--- src/rtl/multi_reg_wr_seq.sv ---
// ----------------------------------------------------------------------------
// multi_reg_wr_seq
//
// Write-register-address generator for LDM/STM/PUSH/POP style multi-register
// transfers. On start it latches a register list and walks it one register
// per accepted step, lowest index first. It can then run a single base
// register (Rn) writeback cycle. While idle, the register-file write address
// is passed through from one of the single-op address candidates.
//
// Optional feature (compile-time macro):
//   WB_SUPPRESS_IN_LIST_EN - when defined, a load whose list contains Rn
//                            skips the writeback phase so that the loaded
//                            value is the one left in Rn.
//
// Parameters:
//   NREG  register-list width, bit k selects register k
//   AW    register address width (2**AW >= NREG)
//   CW    reg_count width (>= clog2(NREG+1))
//
// Ports:
//   clk             in   rising-edge clock
//   rst_n           in   asynchronous active-low reset
//   start           in   launch a sequence (sampled only when idle)
//   is_load         in   1 = registers are written (LDM/POP)
//   wb_en           in   run Rn writeback after the list
//   reg_list        in   register list
//   rn              in   base register
//   step            in   current transfer accepted
//   w_reg_addr_src  in   pass-through select: 0=d 1=t 3=n, others give 0
//   addr_d/t/n      in   candidate single-op write addresses
//   w_reg_addr      out  register-file write address (combinational)
//   w_reg_en_multi  out  write enable from the sequencer
//   xfer_valid      out  a list transfer is presented
//   xfer_addr       out  register index of the current transfer
//   xfer_last       out  current transfer is the final list entry
//   wb_valid        out  writeback cycle active
//   reg_count       out  popcount of the latched list
//   busy            out  sequence in progress
//   done            out  one-cycle pulse on return to idle
// ----------------------------------------------------------------------------
module multi_reg_wr_seq #(
    parameter int NREG = 8,
    parameter int AW   = 4,
    parameter int CW   = 4
) (
    input  logic            clk,
    input  logic            rst_n,
    input  logic            start,
    input  logic            is_load,
    input  logic            wb_en,
    input  logic [NREG-1:0] reg_list,
    input  logic [AW-1:0]   rn,
    input  logic            step,
    input  logic [2:0]      w_reg_addr_src,
    input  logic [AW-1:0]   addr_d,
    input  logic [AW-1:0]   addr_t,
    input  logic [AW-1:0]   addr_n,
    output logic [AW-1:0]   w_reg_addr,
    output logic            w_reg_en_multi,
    output logic            xfer_valid,
    output logic [AW-1:0]   xfer_addr,
    output logic            xfer_last,
    output logic            wb_valid,
    output logic [CW-1:0]   reg_count,
    output logic            busy,
    output logic            done
);

    typedef enum logic [1:0] {
        S_IDLE,
        S_XFER,
        S_WB,
        S_DONE
    } state_t;

    state_t          state;
    logic [NREG-1:0] list_q;
    logic [AW-1:0]   rn_q;
    logic            is_load_q;
    logic            wb_do_q;

    logic [AW-1:0]   low_idx;
    logic [NREG-1:0] low_bit;
    logic            one_left;
    logic [CW-1:0]   start_count;
    logic            wb_take;

    // Priority encoder: the scan runs high to low so the lowest set bit
    // is the last one to overwrite the result.
    always_comb begin
        low_idx = '0;
        for (int k = NREG - 1; k >= 0; k--) begin
            if (list_q[k]) begin
                low_idx = AW'(k);
            end
        end
    end

    // Two's-complement trick isolates the lowest remaining bit; clearing it
    // leaves nothing exactly when a single entry remains.
    assign low_bit  = list_q & (~list_q + NREG'(1));
    assign one_left = ((list_q & (list_q - NREG'(1))) == '0);

    // Popcount of the incoming list, latched as reg_count at start.
    always_comb begin
        start_count = '0;
        for (int k = 0; k < NREG; k++) begin
            start_count = start_count + CW'(reg_list[k]);
        end
    end

`ifdef WB_SUPPRESS_IN_LIST_EN
    logic rn_in_list;

    // A load that also targets Rn keeps the loaded value, so the writeback
    // decision is made once at start from the incoming list.
    always_comb begin
        rn_in_list = 1'b0;
        for (int k = 0; k < NREG; k++) begin
            if (rn == AW'(k)) begin
                rn_in_list = reg_list[k];
            end
        end
    end

    assign wb_take = wb_en & ~(is_load & rn_in_list);
`else
    assign wb_take = wb_en;
`endif

    // Sequencer: all status outputs are registered alongside the state.
    always_ff @(posedge clk or negedge rst_n) begin
        if (!rst_n) begin
            state      <= S_IDLE;
            list_q     <= '0;
            rn_q       <= '0;
            is_load_q  <= 1'b0;
            wb_do_q    <= 1'b0;
            reg_count  <= '0;
            xfer_valid <= 1'b0;
            wb_valid   <= 1'b0;
            busy       <= 1'b0;
            done       <= 1'b0;
        end else begin
            case (state)
                S_IDLE: begin
                    done <= 1'b0;
                    if (start) begin
                        list_q    <= reg_list;
                        rn_q      <= rn;
                        is_load_q <= is_load;
                        wb_do_q   <= wb_take;
                        reg_count <= start_count;
                        busy      <= 1'b1;
                        if (|reg_list) begin
                            state      <= S_XFER;
                            xfer_valid <= 1'b1;
                        end else if (wb_take) begin
                            state    <= S_WB;
                            wb_valid <= 1'b1;
                        end else begin
                            state <= S_DONE;
                            done  <= 1'b1;
                        end
                    end
                end
                S_XFER: begin
                    if (step) begin
                        list_q <= list_q & ~low_bit;
                        if (one_left) begin
                            xfer_valid <= 1'b0;
                            if (wb_do_q) begin
                                state    <= S_WB;
                                wb_valid <= 1'b1;
                            end else begin
                                state <= S_DONE;
                                done  <= 1'b1;
                            end
                        end
                    end
                end
                S_WB: begin
                    wb_valid <= 1'b0;
                    state    <= S_DONE;
                    done     <= 1'b1;
                end
                S_DONE: begin
                    done  <= 1'b0;
                    busy  <= 1'b0;
                    state <= S_IDLE;
                end
                default: begin
                    state      <= S_IDLE;
                    xfer_valid <= 1'b0;
                    wb_valid   <= 1'b0;
                    busy       <= 1'b0;
                    done       <= 1'b0;
                end
            endcase
        end
    end

    assign xfer_addr      = xfer_valid ? low_idx : '0;
    assign xfer_last      = xfer_valid & one_left;
    assign w_reg_en_multi = (xfer_valid & is_load_q & step) | wb_valid;

    // Write address: an active sequence owns the port, otherwise the
    // decoded single-op source is passed through.
    always_comb begin
        w_reg_addr = '0;
        if (xfer_valid) begin
            w_reg_addr = xfer_addr;
        end else if (wb_valid) begin
            w_reg_addr = rn_q;
        end else begin
            case (w_reg_addr_src)
                3'd0:    w_reg_addr = addr_d;
                3'd1:    w_reg_addr = addr_t;
                3'd3:    w_reg_addr = addr_n;
                default: w_reg_addr = '0;
            endcase
        end
    end

endmodule

--- config.mk ---
export PLATFORM = asap7
export DESIGN_NAME = multi_reg_wr_seq
export DESIGN_NICKNAME = d
export VERILOG_FILES = /design/src/rtl/multi_reg_wr_seq.sv
export SDC_FILE = /design/constraint.sdc
export NUM_CORES = 1
export LEC_CHECK = 0
export ABC_AREA = 1
export BUFFER_PORTS_ARGS = -buffer_cell BUFx2_ASAP7_75t_R
export CORE_UTILIZATION = 40
export CORNER = BC
export DETAILED_ROUTE_END_ITERATION = 6
export SYNTH_ARGS = -nofsm -noshare
export SYNTH_HDL_FRONTEND = slang
export SYNTH_SLANG_ARGS = --single-unit
--- constraint.sdc ---
# times in ps, capacitances in fF
create_clock -name clk -period 725 [get_ports clk]
set_clock_uncertainty 20 [all_clocks]
set_input_delay 72.5 -clock clk [delete_from_list [all_inputs] [get_ports clk]]
set_output_delay 72.5 -clock clk [all_outputs]
set_load 3 [all_outputs]
Yosys cells after proc, flatten, opt, wreduce, memory -nomap -nowiden --
Cells that the tools add are included.
Word-level totals: bits of input ports 33, register bits after elaboration 24, word-level logic and storage cells 98, output and inout port bits 18
Operators by class: reduce and logical (&&, ||, !) cells 14, add/subtract/negate cells 9, bitwise operators 9, eq/ne operators 13, mux-type cells 43
Operators by type and width (number):
- 4-bit two-way mux | 9
- 8-bit AND | 3
- 1-bit two-way mux | 19
- 4-bit by 1-bit adder with 4-bit output | 4
- 8-bit two-way mux | 2
- 2-bit inequality test (second input constant) | 8
- 8-bit NOT | 2
- 8-bit case mux with 2 select lines | 1
- 4-bit case mux with 3 select lines | 1
- 3-bit AND reduction | 3
- 8-bit by 1-bit adder with 8-bit output (second input constant) | 1
- 8-bit logical NOT | 1
- 2-bit two-way mux | 4
- 2-bit case mux with 4 select lines | 1
- 8-bit OR reduction | 1
- 8-bit by 1-bit subtractor with 8-bit output (second input constant) | 1
- 7-bit AND reduction | 1
- 3-bit two-way mux | 2
- 5-bit AND reduction | 1
- 3-bit by 1-bit adder with 4-bit output | 1
- 2-bit == test (second input constant) | 2
- 1-bit case mux with 2 select lines | 2
- 1-bit case mux with 4 select lines | 1
- 2-bit AND reduction | 2
- 12 further kinds | 15

Depth between registers and ports, before layout --
Gate-level depths: netlist of the first run.
word-level depth 10, gate-level depth with buffers 10, depth with buffers taken out 10

Least setup slack after synthesis of the first run --
No wires, ideal clock.
path type input to register, from input port reg_list[1], to register reg_count[2], data required time 689.7 ps, slack 390.3 ps, library setup time 15.3 ps, path buffers 0, cell stages on the path 10, arrival time 299.4 ps, cell sequence INVx1 FAx1 FAx1 INVx1 FAx1 INVx1 AND3x1 AO21x1 NAND2x1 AOI22x1
On the way: cells in the longest elaborated chain, start to end 7
RTL lines:
- start, declared | RTL line 51 | input logic [NREG-1:0] reg_list,
- 1-bit by 1-bit adder with 2-bit output | RTL line 108 | start_count = start_count + CW'(reg_list[k]);
- 2-bit by 1-bit adder with 3-bit output | RTL line 108
- 3-bit by 1-bit adder with 4-bit output | RTL line 108
- 4-bit by 1-bit adder with 4-bit output (4 in a row) | RTL line 108
- end signal, assigned | RTL line 153 | reg_count <= start_count;
- end, declared | RTL line 64 | output logic [CW-1:0] reg_count,
Every way passes these cells. A chain may end at the register's enable or synchronous reset.

Worst setup path in the final report of the first run --
Same ends and word-level chain as after synthesis.

==> results by group, run 1 <==
Timing
  – Setup TNS: 0 ps
  – Final Hold Vio Count: 0
  – Post-layout min period: 329.8 ps
  – Setup violations, final: 0
  – F_max: 3032 MHz
  – Max Slew Vio Count: 0
  – Period utilization: 45.50%
  – Unrepaired setup endpoints after global routing: false
  – Slew HR: 68.84%
  – Slew @ Worst Pin: 99.70 ps

Placement
  – DP Area: 31.38 um^2
  – Port bufs: 49
  – Final GP Congestion: 0.5231
  – DP Wirelength: 417 um

Run status
  – Status: completed

Final layout
  – Multi-input logic area: 14.23 um^2
  – Share of cells above drive strength 1: 28.78%
  – Fin util: 50.15%
  – Ant diodes: 0
  – Area Overhead vs Synth: 20.52%
  – Finished Cell Area: 31.59 um^2
  – Nets: 309
  – Fill count: 353
  – Register area: 9.098 um^2

CTS
  – Setup bufs post-CTS: 0
  – CTS Sinks: 24
  – Post-CTS sizing: 0
  – Worst-path clk slew: 29 ps
  – Clock Path Buffers: 2
  – Clock latency on the worst-skew pair: 36 ps
  – TritonCTS Buffers: 3
  – TritonCTS clock tree: built
  – # hold bufs at CTS: 0
  – Root Driver: BUFx2
  – H-tree levels: 1

Yosys
  – Top post-synthesis cells by area: DFFASRHQNx1, AO21x1, NOR2x1, INVx1, AOI21x1
  – Post-synthesis sequential area ratio: 34.71%
  – Xor/xnor share of the synthesized area: 1.835%
  – Simple-gate share of the synthesized area: 22.64%
  – Synth cell types: 36
  – Synth area leader: DFFASRHQNx1
  – Synth Register Bits: 24
  – Main combinational cell family by area after synthesis: compound AO/OA/AOI/OAI gates
  – Complex-gate fraction of the synthesized area: 27.47%
  – Synth Warn #: 1
  – Post-synthesis adder-cell area fraction: 2.336%
  – Top-area cell type share of the netlist area: 34.71%
  – Post-synthesis cell count: 206
  – Avg Inst Size Synth: 0.1273 um^2
  – Synthesized area: 26.22 um^2

Floorplanning
  – Effective utilization at floorplan: 41.61%
  – Die Area: 101.9 um^2
  – CORE AREA: 63.00 um^2
  – I/O pin cnt: 51
  – DIE WIDTH: 10.10 um
  – Rows: 29
  – Chip Height: 10.10 um

Drt
  – DR iter-0 viols: 49
  – Post-Route WL: 522 um
  – DRT antenna net count: 0
  – Via density: 6.040
  – Post-DR wirelength/cell: 1.587 um
  – Residual DRC count: 0
  – Detailed Routing Iterations Pass 1: 2
  – Vias: 1987

Global route
  – Largest net degree at the start of global routing: 25
  – Global-route wire length before repair: 875 um
  – Aggregate global-route resource usage: 6.645%
  – Vias in the first global route: 1986
  – M2 usage: 14.44%
  – Global routing M4 resource utilization: 1.987%
  – GR Overflow Total: 0
  – M3 GRT Util: 13.60%
  – GR peak layer: M2

Setup path
  – WP data arrival: 332 ps
  – Worst-path fanout max: 3
  – CP Class: primary input to flip-flop
  – Startpoint types: primary input
  – Crit path required time: 727 ps
  – Kind of end point of the critical path: flip-flop

Power and ir drop
  – Peak supply drop: 2164 uV
  – Leak Pwr: 14.78 nW
  – Pwr/cell area: 11970 nW/um^2

Hold path
  – Worst min path class: flip-flop to flip-flop

Flow run
  – Max Cap Viol: 0
[critical path: stages]
cell     delay, ps
BUFx2           11
INVx1           12
FAx1            49
FAx1            47
INVx1           14
FAx1            52
INVx1           17
AND3x1          23
AO21x1          14
NAND2x1          8
AOI22x1         11
[worst paths after layout]
kind	slack, ps	from	cells after the start	endpoint
hold reg to reg	20	busy	1	busy
hold / removal	20	busy	1	busy
setup reg to reg	452	state[1]	5	list_q[3]
setup / recovery	395	reg_list[1]	11	reg_count[2]
max in group asynchronous	642	rst_n	1	rn_q[0]
min in group asynchronous	22	rst_n	1	reg_count[0]
[layout by cell type (no fill, tap or decap), types with 3 or more instances in the layout]
cell type / n
AND3x1: 10
NAND2x2: 4
TIEHIx1: 24
OA211x2: 5
OA21x2: 4
OAI21x1: 5
BUFx2: 52
INVx1: 33
DFFASRHQNx1: 24
INVx2: 3
FAx1: 3
AOI21x1: 12
NOR2x1: 26
AO21x1: 31
NAND2x1: 8
AO22x1: 3
AO221x1: 3
[final cells by class]
cell class / count / share of cell area, %
well taps: 58 / 5.353
tie cells: 25 / 3.461
multi-input cells: 133 / 45.04
repair buffers: 49 / 11.31
flip-flops and latches: 24 / 28.80
inverters: 37 / 5.353
clock buffers: 3 / 0.6922
[cells in the mapped netlist (all sizes together)]
cell type,count
INV,37
AO21,32
NOR2,27
DFFASRHQN,24
AOI21,12
NAND2,12
AND3,10
BUF,10
OA211,5
OAI21,5
AO22,4
OA21,4
AO221,3
FA,3
NAND3,3
OAI22,2
OR4,2
XOR2,2
AND2,1
AOI22,1
NOR3,1
OR2,1
OR3,1
OR5,1
TIEHI,1
TIELO,1
XNOR2,1
[stage by stage]
step                cells  setup slack [ps]  hold WS, ps  power, mW
detailed placement    326             357.8        19.73     0.3604
CTS                   329             397.0        19.98     0.3807
global placement      326             362.4        18.50     0.3598
global route          329             381.8        21.54     0.3952
floorplan             229             390.3        17.16     0.3299
finish                329             395.2        19.66     0.3783
[sequential cells by signal (all words and copies together) (netlist names)]
signal / flops
wb_do_q: 1
reg_count: 4
wb_valid: 1
is_load_q: 1
state: 2
busy: 1
rn_q: 4
done: 1
list_q: 8
xfer_valid: 1
[power by group]
| part | internal [mW] | switching (mW) | total, mW |
|---|---|---|---|
| combinational | 0.110 | 0.135 | 0.245 |
| sequential | 0.0821 | 0.0309 | 0.113 |
| clock | 0.00570 | 0.0146 | 0.0203 |
| total | 0.197 | 0.181 | 0.378 |
[per-layer routing]
metal  part of all wire (%)  wire, um
M2                       39       201
M3                       48       250
M4                      8.6        45
M5                      4.6        24
M6                        0         0
M7                        0         0
[cells by family after synthesis]
family | count (synthesis)
flip-flops | 24
other | 2
buffers and inverters | 47
AND/OR/NAND/NOR | 59
XOR/XNOR | 3
adder cells (fa/ha/maj) | 3
AO/OA/AOI/OAI | 68
(Power assumes the default switching activity.)
==> run 2, diff against run 1 <==
==> constraint.sdc (replaced) <==
# times in ps, capacitances in fF
create_clock -name clk -period 315 [get_ports clk]
set_clock_uncertainty 20 [all_clocks]
set_input_delay 31.5 -clock clk [delete_from_list [all_inputs] [get_ports clk]]
set_output_delay 31.5 -clock clk [all_outputs]
set_load 3 [all_outputs]
==> results by group, run 2 (synthesis gave the netlist of run 1 again) <==
Run status
  – Status: completed (unchanged)

Final layout
  – Nets: 330 (was 309)
  – Commonest non-fill, non-tap cell in the layout: BUFx2 (unchanged)
  – Fin util: 52.97% (was 50.15%)
  – Fill count: 397 (was 353)
  – Ant diodes: 0 (unchanged)
  – Most frequent cells in the layout: BUFx2, INVx1, AO21x1 (unchanged)
  – Area Overhead vs Synth: 27.31% (was 20.52%)
  – Largest Register: list_q (unchanged)
  – Share of cells above drive strength 1: 34.13% (was 28.78%)
  – Max FFs per register: 8 (unchanged)
  – Finished Cell Area: 33.37 um^2 (was 31.59 um^2)
  – Largest registers: list_q (8), reg_count (4), rn_q (4) (unchanged)
  – Post-Layout Cell Count: 351 (was 329)

Timing
  – Max Slew Vio Count: 0 (unchanged)
  – Unrepaired setup endpoints after global routing: false (unchanged)
  – Final hold slack: 2.188 ps (was 19.66 ps)
  – F_max: 3445 MHz
  – Period utilization: 92.16%
  – Slew HR: 74.61% (was 68.84%)
  – Final Hold Vio Count: 0 (unchanged)
  – Worst setup margin: 24.71 ps (was 395.2 ps)
  – Setup violations, final: 0 (unchanged)
  – Slew @ Worst Pin: 81.24 ps (was 99.70 ps)
  – Post-layout min period: 290.3 ps

Drt
  – Post-DR wirelength/cell: 1.487 um (was 1.587 um)
  – Post-Route WL: 522 um (unchanged)
  – Detailed Routing Iterations Pass 1: 2 (unchanged)
  – DRT antenna net count: 0 (unchanged)
  – Vias: 2042 (was 1987)
  – Residual DRC count: 0 (unchanged)
  – Via density: 5.818 (was 6.040)
  – DR iter-0 viols: 19 (was 49)

Setup path
  – CP cell instances: BUFx2 -> BUFx2 -> INVx1 -> FAx1 -> FAx1 -> INVx1 -> FAx1 -> INVx1 -> AND3x1 -> AO21x1 -> NAND2x1 -> AOI22x1 (was BUFx2 -> INVx1 -> FAx1 -> FAx1 -> INVx1 -> FAx1 -> INVx1 -> AND3x1 -> AO21x1 -> NAND2x1 -> AOI22x1)
  – Buf/Inv on CP: 5 (was 4)
  – CP delay by family, top: adder cells (unchanged)
  – Kind of end point of the critical path: flip-flop (unchanged)
  – CP max stage delay: 48 ps (was 52 ps)
  – WP data arrival: 293 ps (was 332 ps)
  – Startpoint types: primary input (unchanged)
  – Worst-path fanout max: 3 (unchanged)
  – Critical Path Slowest Stage Cell: FAx1 (unchanged)
  – CP Class: primary input to flip-flop (unchanged)
  – Crit path required time: 318 ps (was 727 ps)

Floorplanning
  – Chip Height: 10.10 um (unchanged)
  – Effective utilization at floorplan: 41.61% (unchanged)
  – Rows: 29 (unchanged)
  – Die Area: 101.9 um^2 (unchanged)
  – DIE WIDTH: 10.10 um (unchanged)
  – CORE AREA: 63.00 um^2 (unchanged)
  – I/O pin cnt: 51 (unchanged)

Global route
  – Vias in the first global route: 2064 (was 1986)
  – Global-route wire length before repair: 890 um (was 875 um)
  – Aggregate global-route resource usage: 6.658% (was 6.645%)
  – GR Overflow Total: 0 (unchanged)
  – Largest net degree at the start of global routing: 25 (unchanged)

Placement
  – Port bufs: 49 (unchanged)
  – DP Wirelength: 417.9 um (was 417 um)
  – DP Area: 31.81 um^2 (was 31.38 um^2)
  – Dpl ws: -2.708 ps (was 357.8 ps)
  – Final GP Congestion: 0.5555 (was 0.5231)
  – Placed Cells incl. Taps: 331 (was 326)

Hold path
  – Worst min path class: primary input to flip-flop (was flip-flop to flip-flop)

CTS
  – TritonCTS clock tree: built (unchanged)
  – Root Driver: BUFx2 (unchanged)
  – H-tree levels: 1 (unchanged)
  – Clock latency on the worst-skew pair: 36 ps (about the same)
  – Worst-path clk slew: 30 ps (was 29 ps)
  – Clock Path Buffers: 2 (unchanged)
  – CTS Sinks: 24 (unchanged)
  – Post-CTS sizing: 0 (unchanged)
  – TritonCTS Buffers: 3 (unchanged)

Flow run
  – Max Cap Viol: 0 (unchanged)

Power and ir drop
  – Leak Pwr: 15.99 nW (was 14.78 nW)
  – Peak supply drop: 4800 uV (was 2164 uV)
  – Pwr/cell area: 26890 nW/um^2 (was 11970 nW/um^2)
## run 2: repair_timing
action	CTS	global route
hold buffers	16	0
setup buffers	0	0
hold endpoints to repair	33	0
## run 2: power breakdown
part	switching, mW	total [mW]	leakage, nW	internal, mW
sequential	0.0706	0.260	2.77	0.189
combinational	0.313	0.575	12.9	0.262
clock	0.0353	0.0627	0.283	0.0274
## run 2: metal layers
metal | vias to the layer above | global-route usage [%] | wire length, um
M5 | 0 | 2.409 | 27
M7 | - | 0 | 0
M2 | 1103 | 14.49 | 205
M4 | 29 | 1.703 | 42
M1 | 819 | - | -
M6 | 0 | 0 | 0
M3 | 91 | 13.79 | 247
## run 2: worst paths after layout
| kind | startpoint | to | slack [ps] | cells past startpoint |
|---|---|---|---|---|
| setup / recovery | reg_list[0] | reg_count[2] | 25 | 12 |
| hold / removal | reg_list[3] | list_q[3] | 2 | 4 |
| setup reg to reg | list_q[0] | xfer_valid | 85 | 9 |
| hold reg to reg | busy | busy | 19 | 1 |
| max in group asynchronous | rst_n | list_q[0] | 250 | 3 |
| min in group asynchronous | rst_n | reg_count[0] | 3 | 3 |
## run 2: cell type report
cell class | count | area (um^2) | area share [%]
multi-input combinational | 133 | 14.23 | 42.64
sequential | 24 | 9.098 | 27.26
timing repair buffer | 70 | 5.176 | 15.51
inverter | 37 | 1.691 | 5.068
tap | 58 | 1.691 | 5.068
tie | 25 | 1.094 | 3.277
clock buffer | 4 | 0.3937 | 1.180
## run 2: through the flow
stage / total power, mW / TNS, ps
floorplan: 0.7593 / 0
global placement: 0.8368 / -0.3186
detailed placement: 0.8374 / -2.990
CTS: 0.9045 / 0
global route: 0.9343 / 0
finish: 0.8973 / 0
## run 2: worst reg2reg max path, delay by kind of cell, from the launching register on
kind                   cells  stage delay, ps
AO/OA/AOI/OAI              3              42
flip-flops                 1              66
buffers and inverters      2              22
AND/OR/NAND/NOR            4              68
==> run 3, diff against run 2 <==
--- a/config.mk
+++ b/config.mk
@@ -7,9 +7,12 @@
 export LEC_CHECK = 0
 export ABC_AREA = 1
 export BUFFER_PORTS_ARGS = -buffer_cell BUFx2_ASAP7_75t_R
+export CELL_PAD_IN_SITES_DETAIL_PLACEMENT = 1
+export CELL_PAD_IN_SITES_GLOBAL_PLACEMENT = 1
 export CORE_UTILIZATION = 40
 export CORNER = BC
 export DETAILED_ROUTE_END_ITERATION = 6
+export PLACE_DENSITY_LB_ADDON = 0.1
 export SYNTH_ARGS = -nofsm -noshare
 export SYNTH_HDL_FRONTEND = slang
 export SYNTH_SLANG_ARGS = --single-unit
==> results by group, run 3 (synthesis gave the netlist of run 1 again) <==
Run status
  – Status: completed (unchanged)

Global route
  – Aggregate global-route resource usage: 7.232% (was 6.658%)
  – Vias in the first global route: 2068 (was 2064)
  – Largest net degree at the start of global routing: 25 (unchanged)
  – GR Overflow Total: 0 (unchanged)
  – Global-route wire length before repair: 941 um (was 890 um)

Setup path
  – Startpoint types: primary input (unchanged)
  – CP max stage delay: 52 ps (was 48 ps)
  – Reg-to-Reg Start: list_q[0] (unchanged)
  – Buf/Inv on CP: 5 (unchanged)
  – CP Class: primary input to flip-flop (unchanged)
  – WP data arrival: 298 ps (was 293 ps)
  – Crit path required time: 319 ps (was 318 ps)
  – R2r setup slk: 84 ps (was 85 ps)
  – WP depth: 12 (unchanged)
  – CP startpoint: reg_list[0] (unchanged)
  – Critical Path Slowest Stage Cell: FAx1 (unchanged)
  – Critical Path Sink: reg_count[2] (unchanged)
  – Kind of end point of the critical path: flip-flop (unchanged)
  – FF-to-FF End: xfer_valid (unchanged)
  – R2R depth: 9 (unchanged)
  – CP cell instances: BUFx2 -> BUFx2 -> INVx1 -> FAx1 -> FAx1 -> INVx1 -> FAx1 -> INVx1 -> AND3x1 -> AO21x1 -> NAND2x1 -> AOI22x1 (unchanged)
  – Worst-path fanout max: 3 (unchanged)
  – CP delay by family, top: adder cells (unchanged)

Final layout
  – Fill count: 501 (was 397)
  – Share of cells above drive strength 1: 33.68% (was 34.13%)
  – Ant diodes: 0 (unchanged)
  – Fin util: 52.70% (was 52.97%)
  – Max FFs per register: 8 (unchanged)
  – Finished Cell Area: 33.20 um^2 (was 33.37 um^2)
  – Most frequent cells in the layout: BUFx2, INVx1, AO21x1 (unchanged)
  – Commonest non-fill, non-tap cell in the layout: BUFx2 (unchanged)
  – Nets: 328 (was 330)
  – Largest Register: list_q (unchanged)
  – Area Overhead vs Synth: 26.64% (was 27.31%)
  – Largest registers: list_q (8), reg_count (4), rn_q (4) (unchanged)

Drt
  – Post-DR wirelength/cell: 1.639 um (was 1.487 um)
  – Detailed Routing Iterations Pass 1: 3 (was 2)
  – DRT antenna net count: 0 (unchanged)
  – WL M3: 282 um (was 247 um)
  – M4 wire len: 34 um (was 42 um)
  – Post-Route WL: 572 um (was 522 um)
  – Vias: 2014 (was 2042)
  – DR iter-0 viols: 44 (was 19)
  – Via density: 5.771 (was 5.818)
  – Wl on M2: 228 um (was 205 um)
  – Residual DRC count: 0 (unchanged)

Power and ir drop
  – Peak supply drop: 5106 uV (was 4800 uV)
  – Pwr/cell area: 27080 nW/um^2 (was 26890 nW/um^2)
  – Total power: 899.0 uW (was 897.3 uW)
  – Leak Pwr: 15.86 nW (was 15.99 nW)

Floorplanning
  – CORE AREA: 63.00 um^2 (unchanged)
  – Chip Height: 10.10 um (unchanged)
  – I/O pin cnt: 51 (unchanged)
  – DIE WIDTH: 10.10 um (unchanged)
  – Rows: 29 (unchanged)
  – Die Area: 101.9 um^2 (unchanged)
  – Effective utilization at floorplan: 41.61% (unchanged)

Timing
  – Setup violations, final: 0 (unchanged)
  – Post-layout min period: 294.1 ps (was 290.3 ps)
  – Setup TNS: 0 ps (unchanged)
  – F_max: 3400 MHz (was 3445 MHz)
  – Max Slew Vio Count: 0 (unchanged)
  – Worst setup margin: 20.88 ps (was 24.71 ps)
  – Period utilization: 93.37% (was 92.16%)
  – Unrepaired setup endpoints after global routing: false (unchanged)
  – Slew HR: 74.74% (was 74.61%)
  – Final Hold Vio Count: 0 (unchanged)
  – Slew @ Worst Pin: 80.84 ps (was 81.24 ps)

CTS
  – CTS Sinks: 24 (unchanged)
  – H-tree levels: 1 (unchanged)
  – Clock latency on the worst-skew pair: 37 ps (was 36 ps)
  – Setup bufs post-CTS: 0 (unchanged)
  – Worst-path clk slew: 30 ps (about the same)
  – Root Driver: BUFx2 (unchanged)
  – TritonCTS Buffers: 3 (unchanged)
  – Clock Path Buffers: 2 (unchanged)
  – TritonCTS clock tree: built (unchanged)

Placement
  – Dpl ws: -8.698 ps (was -2.708 ps)
  – Final GP Congestion: 0.5353 (was 0.5555)
  – Port bufs: 49 (unchanged)
  – DP Area: 31.64 um^2 (was 31.81 um^2)
  – DP Wirelength: 466.9 um (was 417.9 um)

Flow run
  – Max Cap Viol: 0 (unchanged)

Hold path
  – Worst min path class: primary input to flip-flop (unchanged)
  – Hold_sp: wb_en (was reg_list[3])
run 3: layout make-up:
type                       count  area (um^2)  area share [%]
multi-input combinational    133        14.23           42.86
sequential                    24        9.098           27.40
clock buffer                   4       0.3937           1.186
tie                           25        1.094           3.294
inverter                      37        1.691           5.094
timing repair buffer          68        5.001           15.06
tap                           58        1.691           5.094
run 3: how the worst min path moves through the flow:
stage               to  slack, ps  depth (start not counted)
5_1_grt        wb_do_q        0.9                          4
2_1_floorplan     busy         -5                          0
3_5_place_dp      busy         18                          1
3_3_place_gp      busy         19                          1
4_1_cts        wb_do_q          1                          4
6_report       wb_do_q          2                          4
run 3: timing repair:
action	CTS	global route
hold endpoints to repair	34	0
hold buffers	16	0
gates resized for setup	0	0
run 3: worst min-delay path: stages:
cell and delay [ps]:
BUFx2 10, BUFx2 14, NOR2x1 10, AOI21x1 7
run 3: per-layer routing:
metal  share of wire [%]  global-route usage [%]  vias up
M6                     0                       0        0
M2                    40                   15.48     1096
M5                   4.5                   2.494        0
M7                     0                       0        -
M3                    49                   15.32       75
M1                     -                       -      814
M4                   5.9                   1.825       29
run 3: metrics by stage:
stage / hold WS (ps) / std cells
5_1_grt: 0.9264 / 349
3_3_place_gp: 18.73 / 329
3_5_place_dp: 18.50 / 329
2_1_floorplan: -5.404 / 229
6_report: 1.576 / 349
4_1_cts: 0.9953 / 349
run 3: power breakdown:
part	switching, mW	leakage (nW)	internal (mW)
Combinational	0.316	12.8	0.260
Sequential	0.0708	2.77	0.189
Clock	0.0365	0.283	0.0274
